--- src/rtl/issue_pkg.sv ---
// Shared constants for the issue-select slice: default buffer depth, index
// width derivation and the two-state FSM encoding.
package issue_pkg;

  localparam int BS = 16;

  function automatic int index_width(input int depth);
    return $clog2(depth);
  endfunction

  localparam int BS_IW = index_width(BS);

  localparam logic [0:0] ST_IDLE  = 1'b0;
  localparam logic [0:0] ST_OFFER = 1'b1;

endpackage

--- src/rtl/age_priority_picker.sv ---
// Circular find-first-set: returns the first set bit of mask at or after
// head, wrapping from bs-1 to 0.
module age_priority_picker
  import issue_pkg::*;
#(
  parameter int bs = BS,
  localparam int IW = index_width(bs)
) (
  input  logic [bs-1:0] mask,
  input  logic [IW-1:0] head,
  output logic          found,
  output logic [IW-1:0] index
);

  logic [bs-1:0] rot;
  logic [IW-1:0] off;

  // Rotate so the head entry lands at bit 0; IW-bit addition wraps modulo bs.
  always_comb begin
    rot = '0;
    for (int i = 0; i < bs; i++) begin
      rot[i] = mask[IW'(i) + head];
    end
  end

  // Scan downward so the lowest set bit of rot is the one left standing.
  // NOTE: every always_comb output gets a default first so no latch is inferred.
  always_comb begin
    found = 1'b0;
    off   = '0;
    for (int i = bs - 1; i >= 0; i--) begin
      if (rot[i]) begin
        found = 1'b1;
        off   = IW'(i);
      end
    end
  end

  assign index = off + head;

endmodule

--- src/rtl/issue_select.sv ---
// Picks the oldest dependency-free, not-yet-issued buffer entry, offers it on
// a valid/ready handshake, tracks issued entries and broadcasts wakeups.
module issue_select
  import issue_pkg::*;
#(
  parameter int bs = BS,
  localparam int IW = index_width(bs)
) (
  input  logic          clk,
  input  logic          rst,
  input  logic [bs-1:0] ready_positions,
  input  logic [IW-1:0] head_index,
  input  logic          alloc_valid,
  input  logic [IW-1:0] alloc_index,
  input  logic          flush,
  input  logic          issue_ready,
  output logic          issue_valid,
  output logic [IW-1:0] issue_index,
  output logic          wakeup_valid,
  output logic [IW-1:0] wakeup_index,
  output logic [bs-1:0] issued_mask
);

  localparam logic [bs-1:0] ONE = {{(bs-1){1'b0}}, 1'b1};

  logic [0:0]    state_q, state_d;
  logic [IW-1:0] idx_q, idx_d;
  logic [bs-1:0] issued_q, issued_d;
  logic          wv_q, wv_d;
  logic [IW-1:0] wi_q, wi_d;

  logic          fire, found;
  logic [IW-1:0] pick;
  logic [bs-1:0] offer_oh, alloc_oh, cand;

  assign issue_valid  = (state_q == ST_OFFER);
  assign issue_index  = idx_q;
  assign wakeup_valid = wv_q;
  assign wakeup_index = wi_q;
  assign issued_mask  = issued_q;

  assign fire     = issue_valid & issue_ready;
  assign offer_oh = issue_valid ? (ONE << idx_q) : '0;
  assign alloc_oh = alloc_valid ? (ONE << alloc_index) : '0;
  // The held entry and the entry being rewritten are never candidates.
  assign cand     = ready_positions & ~issued_q & ~offer_oh & ~alloc_oh;

  age_priority_picker #(.bs(bs)) u_picker (
    .mask  (cand),
    .head  (head_index),
    .found (found),
    .index (pick)
  );

  always_comb begin
    state_d  = state_q;
    idx_d    = idx_q;
    issued_d = issued_q;
    wv_d     = fire;
    wi_d     = wi_q;

    if (state_q == ST_IDLE) begin
      if (found) begin
        state_d = ST_OFFER;
        idx_d   = pick;
      end
    end else if (fire) begin
      if (found) idx_d = pick;
      else       state_d = ST_IDLE;
    end

    if (fire) begin
      wi_d            = idx_q;
      issued_d[idx_q] = 1'b1;
    end
    // Applied after the fire so a same-index reallocation leaves the bit clear.
    if (alloc_valid) issued_d[alloc_index] = 1'b0;

    if (flush) begin
      state_d  = ST_IDLE;
      issued_d = '0;
      wv_d     = 1'b0;
    end
  end

  // NOTE: state registers use non-blocking assignments so every flop samples
  // pre-edge values; the issued vector is ordinary flops and is reset too.
  always_ff @(posedge clk) begin
    if (rst) begin
      state_q  <= ST_IDLE;
      idx_q    <= '0;
      issued_q <= '0;
      wv_q     <= 1'b0;
      wi_q     <= '0;
    end else begin
      state_q  <= state_d;
      idx_q    <= idx_d;
      issued_q <= issued_d;
      wv_q     <= wv_d;
      wi_q     <= wi_d;
    end
  end

endmodule

--- config.mk ---
export PLATFORM = asap7
export DESIGN_NAME = issue_select
export DESIGN_NICKNAME = d
export VERILOG_FILES = /design/src/rtl/issue_pkg.sv /design/src/rtl/age_priority_picker.sv /design/src/rtl/issue_select.sv
export SDC_FILE = /design/constraint.sdc
export NUM_CORES = 1
export LEC_CHECK = 0
export BUFFER_PORTS_ARGS = -buffer_cell BUFx2_ASAP7_75t_R
export CORE_UTILIZATION = 50
export CORNER = BC
export DETAILED_ROUTE_END_ITERATION = 8
export PLACE_DENSITY = 0.77
export SLEW_MARGIN = 20
export SYNTH_ARGS = -nofsm -noshare
export SYNTH_HDL_FRONTEND = slang
export SYNTH_SLANG_ARGS = --single-unit
export TNS_END_PERCENT = 1
--- constraint.sdc ---
# times in ps, capacitances in fF
create_clock -name clk -period 940 [get_ports clk]
set_clock_uncertainty 20 [all_clocks]
set_input_delay 141 -clock clk [delete_from_list [all_inputs] [get_ports clk]]
set_output_delay 141 -clock clk [all_outputs]
set_load 0.5 [all_outputs]
==> results.json, run 1 <==
{
  "async_flop_share_pct": 0,
  "synthTopCellsByArea": "DFFHQNx1 (16%), AND2x2 (7.1%), OR3x1 (5.8%)",
  "gp_congestion": 0.644,
  "slew_headroom_pct": 58.4,
  "ys_seq_elements": 26,
  "num-fill-cells": 519,
  "insertedDiodeCount": 0,
  "syn_to_final_growth_pct": 9.00,
  "cts_root_buffer": "BUFx2",
  "worst_pin_slew_ps": 133,
  "grt_max_degree": 28,
  "fmaxAchievable_ghz": 1.77,
  "tns_ps": 0,
  "synth_top_area_share_pct": 15.8,
  "place_inst": 507,
  "status": "finished, final reports clean",
  "wl_m3_um": 625,
  "dpl_cell_area_sq_um": 51.9,
  "final_cells": 511,
  "maxCapViolCount": 0,
  "crit_type": "in2reg",
  "route.detailed.drc": 0,
  "dieArea_sq_um": 139,
  "cts_tree": "built",
  "peakVddDrop_uv": 977,
  "drt-total-wl_mm": 1.22,
  "total_power_mw": 0.160,
  "hold-path-cell-count": 2,
  "setup_viol": 0,
  "regArea_sq_um": 7.58,
  "r2r_slack_ps": 466,
  "rsz0062_at_grt": "false",
  "stdcell_area_sq_um": 52.3,
  "rows": 35,
  "critPathArrivalTime_ps": 575,
  "cp_max_fo": 25,
  "cts_max_level": 1,
  "synth_cell_types": 37,
  "hold_path.startpoint": "issued_mask[2]$_SDFF_PP0_",
  "powerDensity_nw_per_um2": 3060,
  "dr_total_vias": 4489,
  "fin_nets": 472,
  "wl_m2_um": 411,
  "grt_usage_pct": 10.4,
  "overflow": 0,
  "syn_avg_cell_area_sq_um": 0.118,
  "clockBufferDepth": 2,
  "start_util_pct": 52.2,
  "dr_wl_m4_um": 147,
  "finalHoldViolations": 0,
  "r2r_cells": 14,
  "syn_nets": 437,
  "cts.sinks": 26,
  "ant_nets": 0,
  "dp_hpwl_um": 984,
  "slew_viol_final": 0,
  "drtPass1Iterations": 4,
  "initialDrtViolationCount": 148,
  "syn-cell-area_sq_um": 47.9,
  "cp.required_ps": 951,
  "grt_pass1_vias": 3993,
  "numCtsBuffers": 3,
  "drive_above_1_share_pct": 39.5,
  "yosys_most_used_dff": "DFFHQNx1",
  "synth_most_common_cell": "INVx1",
  "vias_per_cell": 8.78,
  "grt_pass1_wl_mm": 1.89,
  "min_to": "issued_mask[2]$_SDFF_PP0_",
  "core_area_sq_um": 91.9,
  "cts_hold_buf": 0,
  "yosysWarnings": 1,
  "pin_count": 55,
  "portBuffers": 54,
  "wl_per_cell_um": 2.38,
  "post-cts-setup-buffer-count": 0,
  "clk_pin_slew_worst_paths_ps": 34,
  "p_leak_nw": 31.7,
  "die_w_um": 11.8,
  "synth_common_cells": "INVx1 (41), AND2x2 (39), OR3x1 (32), DFFHQNx1 (26), AND5x1 (22)",
  "worstReg2RegStart": "issue_index[3]$_SDFFE_PP0P_",
  "cts_resized": 0,
  "crit_path_end_kind": "flip-flop",
  "multi_input_area_sq_um": 36.4,
  "min_period_ps": 565,
  "die_h_um": 11.8,
  "finalCritPeriodShare_pct": 60.1,
  "yosysTopAreaCell": "DFFHQNx1",
  "critPathLaunchType": "primary input",
  "r2r_end": "issue_index[2]$_SDFFE_PP0P_",
  "clk_latency_ps": 38,
  "ys_seq_area_share_pct": 15.8,
  "hp-class": "reg2reg",
  "syn_inst": 407
}
## kinds of logic (layout without fill, tap and decap cells)
group | after synthesis | in the layout | synth area share (%)
adders and majority gates | 1 | 1 | 0.426
AOI/OAI and AO/OA | 112 | 112 | 32.8
DFF | 26 | 26 | 15.8
xor gates and xnor gates | 12 | 12 | 4.01
and+or+nand+nor | 188 | 188 | 38.6
buffers and inverters | 68 | 102 | 8.27
## layout by cell type, fill, tap and decap left out, drive strengths merged, types with 2 or more instances in the layout
master	Yosys	routed
XOR2	2	2
AND4	5	5
OA22	2	2
OA33	14	14
AO32	4	4
BUF	24	58
OR3	32	32
AOI211	2	2
NAND3	2	2
AND5	22	22
OAI21	2	2
NOR3	9	9
NOR2	11	11
XNOR2	10	10
OA31	5	5
OAI22	16	16
AO33	9	9
AOI221	8	8
DFFHQN	26	26
OA211	10	10
AND3	9	9
AND2	39	39
INV	44	44
NAND2	19	19
AO221	12	12
OA21	7	7
OR5	10	10
AOI21	3	3
OR2	12	12
AO211	2	2
OR4	18	18
AO21	15	15
## through the flow
| step | utilization [%] | hold WS (ps) | setup slack, ps |
|---|---|---|---|
| 2_1_floorplan | - | 27.3 | 405 |
| 3_3_place_gp | 56.5 | 28.9 | 340 |
| 3_5_place_dp | 56.5 | 30.3 | 333 |
| 4_1_cts | 56.9 | 31.9 | 380 |
| 5_1_grt | 56.9 | 33.7 | 362 |
| 6_report | 56.9 | 31.4 | 375 |
## worst max path at each step
stage,start,endpoint,slack (ps),cells past startpoint
6_report,head_index[0],issue_index[2]$_SDFFE_PP0P_,375,15
5_1_grt,head_index[0],issue_index[2]$_SDFFE_PP0P_,362,15
4_1_cts,head_index[0],issue_index[2]$_SDFFE_PP0P_,380,15
3_5_place_dp,head_index[0],issue_index[2]$_SDFFE_PP0P_,333,15
3_3_place_gp,head_index[0],issue_index[2]$_SDFFE_PP0P_,340,15
2_1_floorplan,alloc_index[3],issue_index[2]$_SDFFE_PP0P_,405,15
## area by class of cell
class                   instances  share of cell area [%]
flip-flops and latches         26                    14.5
clock buffers                   4                   0.642
repair buffers                 54                    7.53
inverters                      44                    3.77
well taps                      70                    3.91
multi-input cells             313                    69.6
## critical path: stages
cell and delay, ps:
BUFx2 33, INVx1 59, OA31x2 42, AO221x1 21, OA31x2 22, AO32x1 27, AO221x1 30, AO21x1 19
OA211x2 22, OR3x1 35, AO21x1 26, FAx1 21, XOR2x2 33, XNOR2x2 20, OA211x2 18
## power breakdown
| part | total (mW) | internal (mW) | switching (mW) |
|---|---|---|---|
| combinational | 0.0906 | 0.0402 | 0.0504 |
| sequential | 0.0485 | 0.0444 | 0.00407 |
| clock | 0.0206 | 0.00695 | 0.0136 |
## registers in the layout, summed over array words and instances, names as in the netlist
signal	count
issue_valid	1
wakeup_index	4
issued_mask	16
issue_index	4
wakeup_valid	1
## layer usage
metal / vias up / GRT usage, % / share of wire, %
M6: 0 / 0 / 0
M2: 2361 / 23.7 / 34
M4: 46 / 2.09 / 12
M1: 1680 / - / -
M7: - / 0 / 0
M3: 402 / 22.6 / 51
M5: 0 / 1.71 / 2.7
(Power assumes the default switching activity.)
==> inputs of run 2 (changes only) <==
--- a/config.mk
+++ b/config.mk
@@ -5,11 +5,12 @@
 export SDC_FILE = /design/constraint.sdc
 export NUM_CORES = 1
 export LEC_CHECK = 0
+export ABC_AREA = 1
 export BUFFER_PORTS_ARGS = -buffer_cell BUFx2_ASAP7_75t_R
 export CORE_UTILIZATION = 50
 export CORNER = BC
 export DETAILED_ROUTE_END_ITERATION = 8
-export PLACE_DENSITY = 0.77
+export PLACE_DENSITY = 0.76
 export SLEW_MARGIN = 20
 export SYNTH_ARGS = -nofsm -noshare
 export SYNTH_HDL_FRONTEND = slang
==> constraint.sdc (replaced) <==
# times in ps, capacitances in fF
create_clock -name clk -period 543 [get_ports clk]
set_clock_uncertainty 20 [all_clocks]
set_input_delay 81.45 -clock clk [delete_from_list [all_inputs] [get_ports clk]]
set_output_delay 81.45 -clock clk [all_outputs]
set_load 0.5 [all_outputs]
==> results.json, run 2 <==
{
  "core_area_sq_um": 113,
  "finalCritPeriodShare_pct": 82.2,
  "syn_to_final_growth_pct": 6.83,
  "syn_nets": 563,
  "finish.utilization_pct": 54.7,
  "final_cell_mix": "INVx1 (77), AOI21x1 (73), OAI21x1 (70)",
  "total_power_mw": 0.281,
  "wl_m2_um": 446,
  "rsz0062_at_grt": "false",
  "critPathArrivalTime_ps": 463,
  "grt_pass1_vias": 4271,
  "cts.sinks": 26,
  "grt_pass1_wl_mm": 2.02,
  "dr_wl_m4_um": 110,
  "finalWorstSetupSlack_ps": 96.6,
  "path_buf_inv": 1,
  "initialDrtViolationCount": 21,
  "cp_top_family": "compound AO/OA/AOI/OAI gates",
  "cp.required_ps": 559,
  "overflow": 0,
  "synthTopCellsByArea": "AOI21x1 (15%), OAI21x1 (14%), DFFHQNx1 (13%)",
  "crit_chain": "INVx4 -> NAND2x1 -> AOI21x1 -> OAI21x1 -> AOI21x1 -> OAI21x1 -> NAND2x1 -> AOI21x1 -> OAI21x1 -> AOI21x1 -> OAI21x1 -> AOI21x1 -> OAI21x1 -> AOI21x1 -> NOR2x1 -> NAND2x1 -> FAx1 -> OA21x2 -> OA21x2",
  "ys_seq_area_share_pct": 13.2,
  "synth_top_area_share_pct": 14.8,
  "yosysTopAreaCell": "AOI21x1",
  "crit_type": "reg2reg",
  "gp_congestion": 0.614,
  "status": "finished, final reports clean",
  "dpl_cell_area_sq_um": 61.3,
  "final_cells": 651,
  "clk_pin_slew_worst_paths_ps": 20,
  "cts_tree": "built",
  "cts_max_level": 1,
  "route.detailed.drc": 0,
  "portBuffers": 54,
  "die_h_um": 12.7,
  "cts_root_buffer": "BUFx4",
  "largest_reg_flops": 16,
  "crit_path_frequent_cell": "AOI21x1",
  "drt-total-wl_mm": 1.24,
  "stdcell_area_sq_um": 61.6,
  "cts_hold_buf": 0,
  "fin_nets": 605,
  "slew_headroom_pct": 59.6,
  "min_period_ps": 446,
  "yosys_most_used_dff": "DFFHQNx1",
  "dp_hpwl_mm": 1.07,
  "tns_ps": 0,
  "fmaxAchievable_ghz": 2.24,
  "place_worst_setup_slack_ps": 82.3,
  "clk_latency_ps": 42,
  "grt_usage_pct": 9.49,
  "finalHoldViolations": 0,
  "dr_total_vias": 4388,
  "insertedDiodeCount": 0,
  "yosysWarnings": 1,
  "place_inst": 648,
  "mostFrequentLayoutCell": "INVx1",
  "cp_max_fo": 20,
  "post-cts-setup-buffer-count": 0,
  "synth_cell_types": 34,
  "wl_per_cell_um": 1.90,
  "setup_viol": 0,
  "rows": 39,
  "die_w_um": 12.7,
  "worst_pin_slew_ps": 129,
  "start_util_pct": 51.2,
  "slew_viol_final": 0,
  "critPathLaunchType": "flip-flop",
  "fin_hold_ws_ps": 36.0,
  "dieArea_sq_um": 162,
  "ant_nets": 0,
  "syn_inst": 533,
  "wl_m3_um": 653,
  "async_flop_share_pct": 0,
  "clockBufferDepth": 2,
  "cts_resized": 0,
  "numCtsBuffers": 3,
  "hp-class": "in2reg",
  "slowest_delay_ps": 84,
  "cp_slowest_cell": "DFFHQNx1",
  "powerDensity_nw_per_um2": 4560,
  "num-fill-cells": 613,
  "syn_avg_cell_area_sq_um": 0.108,
  "syn-cell-area_sq_um": 57.6,
  "pin_count": 55,
  "topRoutingLayerUsed": "M5",
  "maxCapViolCount": 0,
  "crit_path_end_kind": "flip-flop",
  "p_leak_nw": 38.2,
  "vias_per_cell": 6.74,
  "grt_max_degree": 23,
  "drive_above_1_share_pct": 35.6,
  "synth_common_cells": "INVx1 (77), AOI21x1 (73), OAI21x1 (70), NOR2x1 (42), AO21x1 (37)",
  "peakVddDrop_uv": 3110,
  "synth_most_common_cell": "INVx1",
  "ys_seq_elements": 26,
  "drtPass1Iterations": 4
}
## run 2: report_power, final
group	internal [mW]	leakage [nW]	switching, mW
Sequential	0.0753	4.26	0.00849
Clock	0.0135	0.228	0.0219
Combinational	0.0600	33.7	0.101
Total	0.149	38.2	0.132
## run 2: cell type report
cell class,count,area [sq um],area share (%)
Clock buffer,3,0.306,0.497
Inverter,107,5.57,9.05
Multi-Input combinational cell,381,41.7,67.8
Sequential cell,26,7.58,12.3
Tap cell,78,2.27,3.69
Timing Repair Buffer,56,4.11,6.68
## run 2: logic make-up (layout without fill, tap and decap cells)
kind of cell               Yosys count  count (layout)  share of synthesized area [%]
adders and majority gates            1               1                          0.354
AOI/OAI and AO/OA                  212             212                           40.4
xor gates and xnor gates            11              11                           3.09
DFF                                 26              26                           13.2
and+or+nand+nor                    157             157                           28.6
buffers and inverters              126             166                           14.4
## run 2: worst paths after layout
path / from / endpoint / slack (ps) / cells past startpoint
setup / recovery: issue_valid$_SDFF_PP0_ / issue_index[1]$_SDFFE_PP0P_ / 97 / 19
hold / removal: rst / issue_index[3]$_SDFFE_PP0P_ / 36 / 3
setup reg to reg: issue_valid$_SDFF_PP0_ / issue_index[1]$_SDFFE_PP0P_ / 97 / 19
hold reg to reg: issued_mask[4]$_SDFF_PP0_ / issued_mask[4]$_SDFF_PP0_ / 36 / 3
## run 2: metal layers
metal / up-vias / GRT usage (%)
M7: - / 0
M6: 0 / 0
M5: 0 / 1.39
M4: 39 / 2.42
M3: 226 / 21.0
M2: 2338 / 20.8
M1: 1785 / -
## run 2: worst reg2reg max path, stage by stage, from the launching register on
cell	delay [ps]
DFFHQNx1	84
INVx4	42
NAND2x1	42
AOI21x1	18
OAI21x1	18
AOI21x1	13
OAI21x1	12
NAND2x1	14
AOI21x1	11
OAI21x1	9
AOI21x1	11
OAI21x1	9
AOI21x1	10
OAI21x1	8
AOI21x1	14
NOR2x1	14
NAND2x1	18
FAx1	36
OA21x2	20
OA21x2	16
==> inputs of run 3 (changes only) <==
==> constraint.sdc (replaced) <==
# times in ps, capacitances in fF
create_clock -name clk -period 440 [get_ports clk]
set_clock_uncertainty 20 [all_clocks]
set_input_delay 66 -clock clk [delete_from_list [all_inputs] [get_ports clk]]
set_output_delay 66 -clock clk [all_outputs]
set_load 0.5 [all_outputs]
==> results.json, run 3 (same netlist as run 2, synthesis figures left out) <==
{
  "status": "finished, final reports clean",
  "regArea_sq_um": 7.58,
  "clockBufferDepth": 2,
  "vias_per_cell": 6.72,
  "cts.sinks": 26,
  "grt_max_degree": 23,
  "syn_to_final_growth_pct": 8.81,
  "worstReg2RegStart": "issue_index[2]$_SDFFE_PP0P_",
  "peakVddDrop_uv": 3670,
  "finalCritPeriodShare_pct": 93.2,
  "route.detailed.drc": 0,
  "pin_count": 55,
  "netSwitchingPower_mw": 0.164,
  "drtPass1Iterations": 4,
  "critPathLaunchType": "flip-flop",
  "wl_per_cell_um": 1.83,
  "drive_above_1_share_pct": 36.9,
  "cp_max_fo": 6,
  "dpl_cell_area_sq_um": 62.3,
  "startpoint": "issue_index[2]$_SDFFE_PP0P_",
  "total_power_mw": 0.356,
  "drt-total-wl_mm": 1.22,
  "dr_total_vias": 4458,
  "p_leak_nw": 39.2,
  "ant_nets": 0,
  "p_int_mw": 0.192,
  "maxCapViolCount": 0,
  "cp-endpoint": "issue_index[1]$_SDFFE_PP0P_",
  "dieArea_sq_um": 162,
  "rows": 39,
  "multi_input_area_sq_um": 41.7,
  "stdcell_area_sq_um": 62.7,
  "largest_reg_flops": 16,
  "tns_ps": 0,
  "core_area_sq_um": 113,
  "cts_tree": "built",
  "min_period_ps": 410,
  "cts_hold_buf": 0,
  "start_util_pct": 51.2,
  "slew_viol_final": 0,
  "crit_path_end_kind": "flip-flop",
  "clk_pin_slew_worst_paths_ps": 21,
  "dp_hpwl_mm": 1.08,
  "setup_viol": 0,
  "final_cell_mix": "INVx1 (77), AOI21x1 (73), OAI21x1 (70)",
  "hp-class": "in2reg",
  "insertedDiodeCount": 0,
  "numCtsBuffers": 3,
  "slew_headroom_pct": 63.0,
  "critPathArrivalTime_ps": 426,
  "cp.required_ps": 456,
  "r2r_end": "issue_index[1]$_SDFFE_PP0P_",
  "comb_power_share_pct": 59.2,
  "worst_pin_slew_ps": 118,
  "overflow": 0,
  "grt_pass1_wl_mm": 2.02,
  "mostFrequentLayoutCell": "INVx1",
  "finalHoldViolations": 0,
  "portBuffers": 54,
  "r2r_cells": 20,
  "die_h_um": 12.7,
  "power.clock.fraction_pct": 13.9,
  "gp_congestion": 0.614,
  "grt_usage_pct": 9.35,
  "seq_power_share_pct": 26.9,
  "r2r_slack_ps": 30,
  "rsz0062_at_grt": "false",
  "num-fill-cells": 609,
  "initialDrtViolationCount": 43,
  "grt_pass1_vias": 4292,
  "cts_resized": 0,
  "post-cts-setup-buffer-count": 0,
  "crit_type": "reg2reg",
  "clk_latency_ps": 42,
  "cts_max_level": 1,
  "fmaxAchievable_ghz": 2.44,
  "switching_share_pct": 46.1,
  "cts_root_buffer": "BUFx4",
  "fin_nets": 616,
  "die_w_um": 12.7,
  "powerDensity_nw_per_um2": 5680
}
-- run 3: cell count changes in the layout (fill, tap and decap cells not counted) --
| cell | delta |
|---|---|
| BUFx4f | +1 |
| BUFx6f | +1 |
| BUFx3 | +10 |
-- run 3: critical path, stage by stage, from the launching register on --
cell      delay, ps
DFFHQNx1         66
NAND2x2          33
NOR2x1           20
NAND2x1          14
AOI21x1          16
OAI21x1          17
AOI21x1          13
OAI21x1          14
NAND2x1          11
AOI21x1          10
OAI21x1           9
AOI21x1          11
OAI21x1           9
AOI21x1          10
OAI21x1           8
AOI21x1          14
NOR2x1           14
NAND2x1          18
FAx1             35
OA21x2           20
OA21x2           16
-- run 3: power by group through the flow --
stage | combinational, mW | clock, mW | sequential [mW]
floorplan | 0.191 | 0 | 0.0983
global placement | 0.208 | 0 | 0.0992
detailed placement | 0.210 | 0 | 0.0993
CTS | 0.211 | 0.0508 | 0.0958
global route | 0.219 | 0.0523 | 0.0959
finish | 0.211 | 0.0495 | 0.0958
-- run 3: cell type report --
| class | count | area share, % |
|---|---|---|
| multi-input cells | 381 | 66.5 |
| flip-flops and latches | 26 | 12.1 |
| inverters | 107 | 8.88 |
| repair buffers | 67 | 8.19 |
| well taps | 78 | 3.63 |
| clock buffers | 4 | 0.674 |
-- run 3: layer usage --
layer  share of wire (%)  vias up  global-route usage (%)  wire length, um
M1                     -     1808                       -                -
M2                    37     2388                    20.9              454
M3                    52      225                    20.7              638
M4                   8.0       37                    1.98               97
M5                   2.1        0                    1.29               25
M6                     0        0                       0                0
M7                     0        -                       0                0
-- run 3: worst min-delay path by stage --
stage	slack [ps]	cells past startpoint	start	end
floorplan	34	3	issued_mask[0]$_SDFF_PP0_	issued_mask[0]$_SDFF_PP0_
global placement	35	3	issued_mask[12]$_SDFF_PP0_	issued_mask[12]$_SDFF_PP0_
detailed placement	36	3	issued_mask[10]$_SDFF_PP0_	issued_mask[10]$_SDFF_PP0_
CTS	22	3	rst	issue_index[3]$_SDFFE_PP0P_
global route	22	3	rst	issue_index[3]$_SDFFE_PP0P_
finish	22	3	rst	issue_index[3]$_SDFFE_PP0P_
-- run 3: per-stage QoR --
| stage | cells | utilization [%] | hold WS, ps | setup WS [ps] |
|---|---|---|---|---|
| 2_1_floorplan | 533 | - | 34.2 | 38.9 |
| 4_1_cts | 663 | 55.7 | 21.5 | 35.5 |
| 3_5_place_dp | 659 | 55.3 | 35.8 | 5.11 |
| 3_3_place_gp | 659 | 55.3 | 35.2 | 10.5 |
| 5_1_grt | 663 | 55.7 | 22.2 | 19.2 |
| 6_report | 663 | 55.7 | 21.6 | 29.9 |
